<file path="src/rtl/fifo_pkg.sv">
// Shared types for the FIFO read side: data width, data word type and
// the occupancy encoding used by the skid buffer.
package fifo_pkg;

  localparam int DSIZE = 8;

  typedef logic [DSIZE-1:0] data_t;

  typedef enum logic [1:0] {
    OCC_EMPTY = 2'd0,
    OCC_ONE   = 2'd1,
    OCC_FULL  = 2'd2
  } occ_e;

endpackage

</file>
<file path="src/rtl/fifo_skid_buf.sv">
// Two-entry skid buffer carrying data only. Occupancy is tracked by an
// occ_e FSM; push and pop may happen in the same cycle.
module fifo_skid_buf
  import fifo_pkg::*;
#(
  parameter int W = DSIZE
) (
  input  logic         clk,
  input  logic         rst_n,
  input  logic         push,
  input  logic         pop,
  input  logic [W-1:0] push_data,
  output logic [W-1:0] head,
  output occ_e         occ
);

  logic [W-1:0] mem [2];
  logic         wr_ptr;
  logic         rd_ptr;

  // NOTE: both entries are reset so head reads 0 after reset and can never
  // expose an uninitialised value; sequential state uses <= only.
  always_ff @(posedge clk or negedge rst_n) begin
    if (!rst_n) begin
      mem[0] <= '0;
      mem[1] <= '0;
      wr_ptr <= 1'b0;
      rd_ptr <= 1'b0;
      occ    <= OCC_EMPTY;
    end else begin
      if (push) begin
        mem[wr_ptr] <= push_data;
        wr_ptr      <= ~wr_ptr;
      end
      if (pop) rd_ptr <= ~rd_ptr;

      // NOTE: the default arm keeps the FSM fully specified for every encoding.
      unique case (occ)
        OCC_EMPTY: if (push) occ <= OCC_ONE;
        OCC_ONE: begin
          if (push && !pop)      occ <= OCC_FULL;
          else if (pop && !push) occ <= OCC_EMPTY;
        end
        OCC_FULL:  if (pop) occ <= OCC_ONE;
        default:   occ <= OCC_EMPTY;
      endcase
    end
  end

  assign head = mem[rd_ptr];

endmodule

</file>
<file path="src/rtl/fifo_read_adapter.sv">
// FIFO read-port consumer: pops via rinc into a 2-entry skid buffer and
// re-presents words as a valid/ready stream with m_last every BURST_LEN
// beats. Optional counters are built when FIFO_RD_STATS_EN is defined.
module fifo_read_adapter
  import fifo_pkg::*;
#(
  parameter int DSIZE     = fifo_pkg::DSIZE,
  parameter int BURST_LEN = 4,
  parameter int STAT_W    = 16
) (
  input  logic              rclk,
  input  logic              rrst_n,
  input  logic              rempty,
  input  logic [DSIZE-1:0]  rdata,
  output logic              rinc,
  output logic              m_valid,
  input  logic              m_ready,
  output logic [DSIZE-1:0]  m_data,
  output logic              m_last,
  output logic [STAT_W-1:0] stat_words,
  output logic [STAT_W-1:0] stat_stall
);

  localparam int              BEAT_W   = (BURST_LEN > 1) ? $clog2(BURST_LEN) : 1;
  localparam logic [BEAT_W-1:0] BEAT_MAX = BEAT_W'(BURST_LEN - 1);

  occ_e              occ;
  logic              run_q;
  logic [BEAT_W-1:0] beat;
  logic              xfer;

  fifo_skid_buf #(.W(DSIZE)) u_skid (
    .clk       (rclk),
    .rst_n     (rrst_n),
    .push      (rinc),
    .pop       (xfer),
    .push_data (rdata),
    .head      (m_data),
    .occ       (occ)
  );

  always_ff @(posedge rclk or negedge rrst_n) begin
    if (!rrst_n) run_q <= 1'b0;
    else         run_q <= 1'b1;
  end

  // Popping depends only on registered occupancy, so m_ready never reaches rinc.
  assign rinc    = run_q & ~rempty & (occ != OCC_FULL);
  assign m_valid = (occ != OCC_EMPTY);
  assign xfer    = m_valid & m_ready;
  assign m_last  = m_valid & (beat == BEAT_MAX);

  always_ff @(posedge rclk or negedge rrst_n) begin
    if (!rrst_n)   beat <= '0;
    else if (xfer) beat <= (beat == BEAT_MAX) ? '0 : beat + 1'b1;
  end

`ifdef FIFO_RD_STATS_EN
  logic [STAT_W-1:0] words_q;
  logic [STAT_W-1:0] stall_q;

  // Both counters saturate rather than wrap.
  always_ff @(posedge rclk or negedge rrst_n) begin
    if (!rrst_n) begin
      words_q <= '0;
      stall_q <= '0;
    end else begin
      if (xfer && (words_q != '1))                  words_q <= words_q + 1'b1;
      if (m_valid && !m_ready && (stall_q != '1))   stall_q <= stall_q + 1'b1;
    end
  end

  assign stat_words = words_q;
  assign stat_stall = stall_q;
`else
  assign stat_words = '0;
  assign stat_stall = '0;
`endif

endmodule

</file>
<file path="config.mk">
export PLATFORM = asap7
export DESIGN_NAME = fifo_read_adapter
export DESIGN_NICKNAME = d
export VERILOG_FILES = /design/src/rtl/fifo_pkg.sv /design/src/rtl/fifo_skid_buf.sv /design/src/rtl/fifo_read_adapter.sv
export SDC_FILE = /design/constraint.sdc
export NUM_CORES = 1
export LEC_CHECK = 0
export BUFFER_PORTS_ARGS = -buffer_cell BUFx3_ASAP7_75t_R
export CORE_ASPECT_RATIO = 0.6
export CORE_UTILIZATION = 40
export CORNER = TC
export DETAILED_ROUTE_END_ITERATION = 10
export GPL_TIMING_DRIVEN = 0
export PLACE_DENSITY = 0.69
export SYNTH_ARGS = -nofsm -noshare
export SYNTH_HDL_FRONTEND = slang
export SYNTH_SLANG_ARGS = --single-unit
</file>
<file path="constraint.sdc">
# times in ps, capacitances in fF
create_clock -name rclk -period 584 [get_ports rclk]
set_clock_uncertainty 10 [all_clocks]
set_input_delay 87.6 -clock rclk [delete_from_list [all_inputs] [get_ports rclk]]
set_output_delay 87.6 -clock rclk [all_outputs]
set_load 2 [all_outputs]
</file>
# Word-level counts from Yosys, hierarchy flattened
# Index checks and enable logic that the tools add are counted.
# word_totals
word_cells	47
in_bits	12
output_inout_bits	43
ff_bits	23
# classes
muxes	12
n_addsub	1
eq_ne	7
n_reduce_logical	8
magnitude_cmp	3
n_bitwise	9
# ops
op	count
2-to-1 mux 8 bit	4
bitwise mux 16 bit	1
2-to-1 mux 2 bit	5
demux 8 bit (select 1 bit)	1
case mux 2 bit (3 select lines)	1
bitwise AND 1 bit	4
== test 2 bit, second input constant	2
>= comparator 2 bit, second input constant	2
!= test 2 x 1 -> 1 bit, second input constant	2
inverter 1 -> 2 bit	2
logical AND 1 bit	3
!= test 3 x 1 -> 1 bit, second input constant	1
inverter 1 bit	3
AND reduction 3 bit	1
adder 2 x 1 -> 2 bit, second input constant	1
== test 2 x 1 -> 1 bit, second input constant	1
logical NOT 1 bit	2
logical NOT 2 bit	1
< comparator 2 x 1 -> 1 bit, second input constant	1
!= test 2 bit, second input constant	1
nonzero test 2 bit	1

# Longest topological paths before layout
# Gate-level depths: netlist of run 1.
# depth
word_depth	8
mapped_depth	5
mapped_depth_nobuf	4

# Modules after synthesis
# From an unflattened synthesis of run 1, not the netlist that was laid out.
# unflattened
hier_cells	144
area_unflattened_um2	19.187
# by_module_without_submodules
mod	n_inst	seq_area_each_um2	cells_each	area_each_um2
fifo_skid_buf	1	7.582	96	14.420
fifo_read_adapter	1	1.137	48	4.768

# Worst setup path after synthesis of run 1
# Ideal clock, no wire load.
# synth_path
path_type	register to output
start	register u_skid.rd_ptr
end	output m_data[7]
t_arrival_ps	159.5
path_buffers	2
path_stages_with_launch	5
required_ps	486.4
setup_slack_ps	326.9
cell_sequence	DFFASRHQNx1 -> BUFx2 -> BUFx2 -> NAND2x1 -> OA21x2
# synth_between
elab_chain_cells	4
# synth_rtl
item	line	text
from (decl)	fifo_skid_buf.sv:19	logic rd_ptr;
from (signal assigned)	fifo_skid_buf.sv:35	if (pop) rd_ptr <= ~rd_ptr;
inverter 1 -> 2 bit (implied by the code)	fifo_skid_buf.sv:50	assign head = mem[rd_ptr];
2-to-1 mux 8 bit (implied by the code) (3 in a row)	fifo_skid_buf.sv:50	
to (decl)	fifo_read_adapter.sv:18	output logic [DSIZE-1:0] m_data,
# Every way passes these cells. The select of a mux whose other input is x is not followed.

# Worst setup path after layout of run 1
# Same ends and word-level chain as after synthesis.

==> summary.txt, run 1 <==
Route
  – Vias per cell: 4.76
  – Drt drc: 0
  – Initial DRC count: 23
  – Post-Route WL: 302 µm
  – Post-route antenna net violation count: 0
  – DRT Pass-1 Iters: 2
  – Vias: about 1,200
  – DR WL/cell: approximately 1.2 µm

Clocking
  – Post_cts resized: 0
  – Clock sinks: 23
  – CTS tree: built
  – Skew-Pair Late Insertion Delay: 48 ps
  – Setup bufs post-CTS: 0
  – Clock transition at path regs: 39 ps
  – CTS Buf Count: 3
  – Root buffer cell: BUFx2
  – Hold buffer count at cts: 0
  – H-tree lvl count: 1
  – CTS max path bufs: 2

Synth
  – Register area share after synthesis: a little under half
  – Asr flop ratio synth: 100%
  – Leading post-synthesis cells by cell area: DFFASRHQNx1, BUFx2, OA21x2, NAND2x1, XNOR2x2
  – Synth cell types: 17
  – Yosys top cell area share: 45.7%
  – Top-count cell post-synth: BUFx2
  – FF+latch count, synth: 23
  – Yosys warns: 1
  – Mapped Cells: 140
  – Primary FF master, synth: DFFASRHQNx1
  – Area leader, netlist: DFFASRHQNx1
  – Mean area per synthesized cell: between 0.1 and 0.15 µm²
  – Most frequent cells after synthesis: BUFx2, NAND2x1, OA21x2
  – Mapped Area: around 19 µm²

Pwr
  – Power Dens Cells: 9340 mW/mm²
  – Peak supply drop: about 2700 µV
  – LEAKAGE: around 0.019 µW

STA
  – Minimum clock period: approximately 340 ps
  – Worst Tran Pin Value: slightly below 70 ps
  – TNS Setup: 0 ps
  – Min Hold Slack: 26.8 ps
  – RSZ-0062 raised after global routing: no
  – Final hold viol count: 0
  – Max Transition Viols Final: 0
  – Fmax: 2900 MHz
  – Crit share post-route: approximately 59%
  – Slew margin rel.: between 70% and 80%
  – Finish-stage setup viols: 0
  – Setup ws final: 240 ps

Placed design
  – Port Buf Inserts: 22
  – Dpl ws: 299 ps
  – Placed Instances: 254
  – GP Congestion: about 0.51
  – Final HPWL DP: ~250 µm

Floorplanning
  – Die height: about 7.4 µm
  – Die Wd: about 11 µm
  – I/O pin total: 55
  – Starting Density: between 40% and 50%
  – Row cnt: 19
  – Core area: ~45 µm²
  – Die footprint: roughly 80 µm²

Global routing
  – Vias in the first global route: roughly 1,200
  – Global-route wire length before repair: ~490 µm
  – GRT Total Usage: under 10%
  – GRT Residual Overflow: 0
  – Pin count of the biggest net entering global routing: 24

Layout
  – Antenna fix cells: 0
  – Synthesis-to-finish area growth: 30.5%
  – NumNets Final: approximately 230
  – Final Core Density: a little over half
  – Share of layout cells above drive strength 1: between 40% and 50%
  – Non-Filler Instances: ~260

Flow run
  – Max-cap viol count: 0

Setup path
  – Worst R2R End: u_skid.mem[15]
  – Worst flop-to-flop path startpoint: u_skid.occ[1]
  – Worst reg2reg path depth: 4
  – Critical setup path kind: flip-flop to primary output
  – Maximum fanout along the worst path: 10
  – Arr. time, crit path: ~250 ps
  – Worst endpoint required time: slightly below 500 ps
  – Crit end category: primary output
  – R2R setup slack: around 350 ps
  – CP Launch Type: flip-flop

Min path
  – Hold Crit Class: input port to async pin

Status
  – Status: complete, no violations
-- placed cells by master (no fill, tap or decap) --
cell / synthesis / layout
OR3x1: 1 / 1
INVx1: 13 / 13
AO211x2: 2 / 2
DFFASRHQNx1: 23 / 23
BUFx3: 0 / 22
NOR2x1: 2 / 2
OA21x2: 24 / 24
NAND2x1: 25 / 25
AND3x1: 2 / 2
OR2x6: 1 / 1
AND2x2: 2 / 2
XNOR2x2: 5 / 5
BUFx10: 0 / 1
TIEHIx1: 1 / 24
AOI21x1: 1 / 1
AO22x1: 1 / 1
BUFx6f: 2 / 2
TIELOx1: 1 / 32
BUFx2: 34 / 37
-- cells by family (layout without fill, tap and decap cells) --
group / Yosys count / in the layout / synth area share, %
buffers and inverters: 49 / 75 / 17.5
AND/OR/NAND/NOR: 33 / 33 / 15.6
AO/OA/AOI/OAI: 28 / 28 / 16.6
flip-flops: 23 / 23 / 45.7
XOR/XNOR: 5 / 5 / 4.20
other: 2 / 56 / 0.458
-- how the worst max path moves through the flow --
stage                  startpoint  cells after the start  slack, ps         to
finish              u_skid.rd_ptr                      5        240  m_data[7]
global route        u_skid.rd_ptr                      5        228  m_data[7]
CTS                 u_skid.rd_ptr                      5        238  m_data[7]
detailed placement  u_skid.rd_ptr                      5        299  m_data[7]
global placement    u_skid.rd_ptr                      5        298  m_data[7]
floorplan           u_skid.rd_ptr                      4        327  m_data[7]
-- area by class of cell --
| cell class | count | area, µm² |
|---|---|---|
| multi-input cells | 66 | 6.94 |
| fillers | 264 | 20.5 |
| flip-flops and latches | 23 | 8.72 |
| well taps | 38 | 1.11 |
| clock buffers | 4 | 0.423 |
| inverters | 13 | 0.569 |
| tie cells | 56 | 2.45 |
| repair buffers | 22 | 1.92 |
| plain buffers | 36 | 2.77 |
-- routing by layer --
metal	GRT usage (%)	vias to the layer above	wire length, µm
M4	2.52	44	28
M6	0	0	0
M2	10.2	581	117
M7	0	-	0
M1	-	506	-
M3	8.54	98	121
M5	2.89	0	34
-- worst max-delay path, stage by stage (launching register included) --
cell and delay (ps):
DFFASRHQNx1 61, BUFx2 36, BUFx2 41, NAND2x1 16, OA21x2 23, BUFx3 18
-- power breakdown --
part	internal (µW)	switching (µW)	total, µW
Clock	12.5	13.6	26.0
Combinational	66.0	48.0	114
Sequential	76.0	16.7	92.6
-- stage by stage --
step / total power, µW / instance area, µm²
after global placement: 208 / 24.5
after global routing: 242 / 24.9
final: 233 / 24.9
after CTS: 234 / 24.9
after detailed placement: 209 / 24.5
after floorplan: 180 / 21.4
-- state kept, by name, indices dropped and copies added (netlist names) --
signal	flops
u_skid.rd_ptr	1
beat	2
run_q	1
u_skid.wr_ptr	1
u_skid.occ	2
u_skid.mem	16
(Power assumes the default switching activity.)
==> inputs of run 2 (changes only) <==
Clock period 584 ps to 330 ps, I/O delays scaled along.
==> run 2 against run 1 <==
Routed wire length grew 0.99%. Clock power grew 78%. Global-route usage up 0.055 points. Sequential share of layout area decreased by 0.20 points. Non-clock buffer count is 2 higher. Setup slack got worse by 220 ps. Via count grew 1.2%. Critical endpoint unchanged. First-iteration DRC count rose by 22%. Combinational power rose by 77%. Hold slack got worse by 23 ps.
==> summary.txt, run 2 (synthesis results as in run 1) <==
Status
  – Status: complete, no violations

Setup path
  – Most frequent cell on the critical path: BUFx2
  – Maximum fanout along the worst path: 10
  – Worst reg2reg path depth: 4
  – Peak per-stage delay on the critical path: 61 ps
  – CP Capture Point: m_data[7]
  – Crit path launch: u_skid.rd_ptr
  – Worst flop-to-flop path startpoint: u_skid.occ[1]
  – CP Launch Type: flip-flop
  – Arr. time, crit path: 247 ps
  – Critical setup path kind: flip-flop to primary output
  – Worst R2R End: u_skid.mem[15]
  – R2R setup slack: between 90 and 100 ps
  – Crit end category: primary output
  – Slowest-stage cell, CP: DFFASRHQNx1
  – Critical path cell sequence: BUFx2, BUFx2, NAND2x1, OA21x2, BUFx3
  – Worst endpoint required time: ~270 ps

Floorplanning
  – Die height: between 7 and 8 µm
  – I/O pin total: 55
  – Die Wd: approximately 11 µm
  – Row cnt: 19
  – Core area: about 45 µm²
  – Die footprint: roughly 80 µm²
  – Starting Density: between 40 and 50%

Route
  – DR WL/cell: approximately 1.2 µm
  – Post-Route WL: approximately 300 µm
  – Initial DRC count: 28
  – Drt drc: 0
  – Post-route antenna net violation count: 0
  – Vias: roughly 1,200
  – DRT Pass-1 Iters: 2
  – Vias per cell: ~4.8

STA
  – Minimum clock period: around 310 ps
  – Finish-stage setup viols: 0
  – Crit share post-route: 92.8%
  – Max Transition Viols Final: 0
  – TNS Setup: 0 ps
  – Slew margin rel.: approximately four fifths
  – Setup ws final: 23.8 ps
  – Worst Tran Pin Value: between 60 and 70 ps
  – Final hold viol count: 0
  – Fmax: between 3000 and 4000 MHz
  – RSZ-0062 raised after global routing: no

Clocking
  – CTS max path bufs: 2
  – CTS tree: built
  – Hold buffer count at cts: 2
  – Clock transition at path regs: ~39 ps
  – CTS Buf Count: 3
  – Post_cts resized: 0
  – Skew-Pair Late Insertion Delay: roughly 48 ps
  – H-tree lvl count: 1
  – Clock sinks: 23
  – Root buffer cell: BUFx2
  – Setup bufs post-CTS: 0

Pwr
  – Peak supply drop: ~5000 µV
  – LEAKAGE: 0.0187 µW
  – Power Dens Cells: between 15,000 and 20,000 mW/mm²

Global routing
  – GRT Total Usage: 4.92%
  – Global-route wire length before repair: between 400 and 500 µm
  – GRT Residual Overflow: 0
  – Pin count of the biggest net entering global routing: 24
  – Vias in the first global route: roughly 1,200

Layout
  – NumNets Final: approximately 240
  – Share of layout cells above drive strength 1: between 40 and 50%
  – Design area: around 25 µm²
  – Biggest regs: u_skid.mem x16, beat x2, u_skid.occ x2
  – Antenna fix cells: 0
  – Synthesis-to-finish area growth: 31.2%
  – Commonest non-fill, non-tap cell in the layout: BUFx2
  – Most frequent cells in the layout: BUFx2, TIELOx1, NAND2x1
  – Max reg flops: 16
  – Register with the most flip-flops: u_skid.mem
  – Filler cells: ~260

Placed design
  – Port Buf Inserts: 22
  – Placed cell area: roughly 24 µm²
  – Dpl ws: between 80 and 90 ps
  – Final HPWL DP: 250 µm
  – GP Congestion: slightly above 0.5

Min path
  – Hold Crit Class: input port to async pin

Flow run
  – Max-cap viol count: 0
==> run 2: how the worst min path moves through the flow <==
stage,start,endpoint,slack [ps],cells past startpoint
floorplan,rrst_n,beat[0],18,0
global placement,rrst_n,run_q,48,1
detailed placement,rrst_n,u_skid.mem[7],48,1
CTS,rrst_n,u_skid.mem[7],4,2
global route,rdata[2],u_skid.mem[2],2,2
finish,rrst_n,run_q,4,2
==> run 2: per-stage QoR <==
step | hold slack (ps) | total power, µW | util [%] | cells
after global placement | 47.8 | 369 | 53.9 | 254
after CTS | 4.32 | 415 | 55.1 | 260
final | 4.22 | 412 | 55.1 | 260
after global routing | 1.62 | 428 | 55.1 | 260
after detailed placement | 48.2 | 370 | 53.9 | 254
after floorplan | 18.3 | 319 | - | 194
==> run 2: cell type report <==
class	count	area, µm²	share of cell area (%)
well taps	38	1.11	4.42
clock buffers	4	0.423	1.69
plain buffers	36	2.77	11.1
flip-flops and latches	23	8.72	34.8
inverters	13	0.569	2.27
repair buffers	24	2.07	8.27
tie cells	56	2.45	9.78
multi-input cells	66	6.94	27.7
==> run 2: worst max-delay path: cells and delay by family (launching register included) <==
family	cells	cell delay (ps)
and+or+nand+nor	1	16
DFF	1	61
AOI/OAI and AO/OA	1	23
buffers and inverters	3	96
==> run 2: per-layer routing <==
metal  GRT usage (%)  wire length, µm  vias to the layer above
M7                 0                0                        -
M6                 0                0                        0
M5              2.84               34                        0
M4              2.52               27                       44
M3              8.79              124                       93
M2              10.3              119                      597
M1                 -                -                      510
==> run 2: where the power goes <==
part           internal, µW  leakage [µW]  switching, µW
registers               134       0.00426           29.5
logic                   117        0.0139           85.1
clock network          22.1      0.000512           24.1
==> inputs of run 3 (changes only) <==
Clock period 330 ps to 400 ps, I/O delays scaled along.
==> run 3 against run 2 <==
Highest routed layer unchanged. Largest power group unchanged. Routed wire length unchanged. Critical endpoint unchanged. Setup slack better by 60 ps. Via count down 0.56%.
==> summary.txt, run 3 (synthesis results as in run 1) <==
Flow run
  – Max-cap viol count: 0

Setup path
  – Worst endpoint required time: between 300 and 400 ps
  – Crit path launch: u_skid.rd_ptr
  – CP Launch Type: flip-flop
  – Worst flop-to-flop path startpoint: u_skid.occ[1]
  – CP Capture Point: m_data[7]
  – Critical setup path kind: flip-flop to primary output
  – Maximum fanout along the worst path: 10
  – Worst R2R End: u_skid.mem[15]
  – Arr. time, crit path: around 250 ps
  – R2R setup slack: roughly 170 ps
  – Worst reg2reg path depth: 4
  – Crit end category: primary output

STA
  – Minimum clock period: about 320 ps
  – Finish-stage setup viols: 0
  – Setup ws final: 83.6 ps
  – Crit share post-route: 79.1%
  – Fmax: 3160 MHz
  – TNS Setup: 0 ps
  – Max Transition Viols Final: 0
  – Worst Tran Pin Value: around 68 ps
  – Final hold viol count: 0
  – Slew margin rel.: between 70% and 80%
  – RSZ-0062 raised after global routing: no

Route
  – DR WL/cell: ~1.2 µm
  – Initial DRC count: 17
  – Vias per cell: ~4.8
  – Vias: 1,237
  – Post-Route WL: about 310 µm
  – Post-route antenna net violation count: 0
  – DRT Pass-1 Iters: 2
  – Drt drc: 0

Floorplanning
  – I/O pin total: 55
  – Starting Density: 42.0%
  – Die footprint: between 80 and 90 µm²
  – Row cnt: 19
  – Die height: between 7 and 8 µm
  – Core area: between 40 and 50 µm²
  – Die Wd: approximately 11 µm

Layout
  – NumNets Final: 234
  – Most frequent cells in the layout: BUFx2, TIELOx1, NAND2x1
  – Share of layout cells above drive strength 1: 43.9%
  – Biggest regs: u_skid.mem x16, beat x2, u_skid.occ x2
  – Register with the most flip-flops: u_skid.mem
  – Storage element area: between 8 and 9 µm²
  – Filler cells: 266
  – Multi-input logic area: approximately 6.9 µm²
  – Antenna fix cells: 0
  – Final Core Density: between 50% and 60%
  – Max reg flops: 16
  – Commonest non-fill, non-tap cell in the layout: BUFx2
  – Synthesis-to-finish area growth: 30.9%

Placed design
  – Port Buf Inserts: 22
  – Dpl ws: about 140 ps
  – Final HPWL DP: about 250 µm
  – GP Congestion: 0.514

Clocking
  – Post_cts resized: 0
  – Root buffer cell: BUFx2
  – Clock sinks: 23
  – Skew-Pair Late Insertion Delay: 48 ps
  – Hold buffer count at cts: 1
  – Clock transition at path regs: 39 ps
  – CTS tree: built
  – Setup bufs post-CTS: 0
  – CTS Buf Count: 3
  – H-tree lvl count: 1
  – CTS max path bufs: 2

Pwr
  – Power Dens Cells: ~14,000 mW/mm²
  – Peak supply drop: approximately 4000 µV
  – LEAKAGE: between 0.015 and 0.02 µW

Min path
  – Hold Crit Class: input port to flip-flop

Global routing
  – Pin count of the biggest net entering global routing: 24
  – GRT Total Usage: 4.90%
  – GRT Residual Overflow: 0
  – Vias in the first global route: 1,172
  – Global-route wire length before repair: approximately 500 µm

Status
  – Status: complete, no violations
==> run 3: how the worst min path moves through the flow <==
stage                               end  depth (start not counted)  slack (ps)  startpoint
after floorplan                 beat[0]                          0          29      rrst_n
after CTS                 u_skid.occ[1]                          2           4     m_ready
after detailed placement  u_skid.mem[7]                          1          59      rrst_n
after global routing      u_skid.occ[1]                          2           1     m_ready
after global placement            run_q                          1          58      rrst_n
final                     u_skid.occ[1]                          2           5     m_ready
==> run 3: per-layer routing <==
layer	wire, µm	track usage, %	share of wire, %	vias to the layer above
M5	34	2.84	11	0
M7	0	0	0	-
M4	27	2.52	8.9	44
M3	123	8.74	40	94
M1	-	-	-	508
M2	119	10.2	39	591
M6	0	0	0	0
==> run 3: where the power goes <==
part	switching, µW	internal, µW
logic	70.2	96.5
registers	24.3	111
clock network	20.0	18.2
==> run 3: worst max-delay path, cell delays in order (launching register included) <==
cell	delay, ps
DFFASRHQNx1	61
BUFx2	36
BUFx2	41
NAND2x1	16
OA21x2	23
BUFx3	18
==> run 3: cell type report <==
| type | count | area share (%) |
|---|---|---|
| tap | 38 | 4.44 |
| multi-input combinational | 66 | 27.8 |
| clock buffer | 4 | 1.69 |
| tie | 56 | 9.81 |
| timing repair buffer | 23 | 8.00 |
| sequential | 23 | 34.9 |
| buffer | 36 | 11.1 |
| inverter | 13 | 2.28 |
==> run 3: stage by stage <==
| step | cell area, µm² | hold slack, ps | cells | total power, µW |
|---|---|---|---|---|
| 2_1_floorplan | 21.4 | 28.8 | 194 | 263 |
| 3_3_place_gp | 24.5 | 58.3 | 254 | 304 |
| 3_5_place_dp | 24.5 | 58.7 | 254 | 305 |
| 4_1_cts | 25.0 | 3.70 | 259 | 342 |
| 5_1_grt | 25.0 | 1.19 | 259 | 353 |
| 6_report | 25.0 | 4.60 | 259 | 340 |
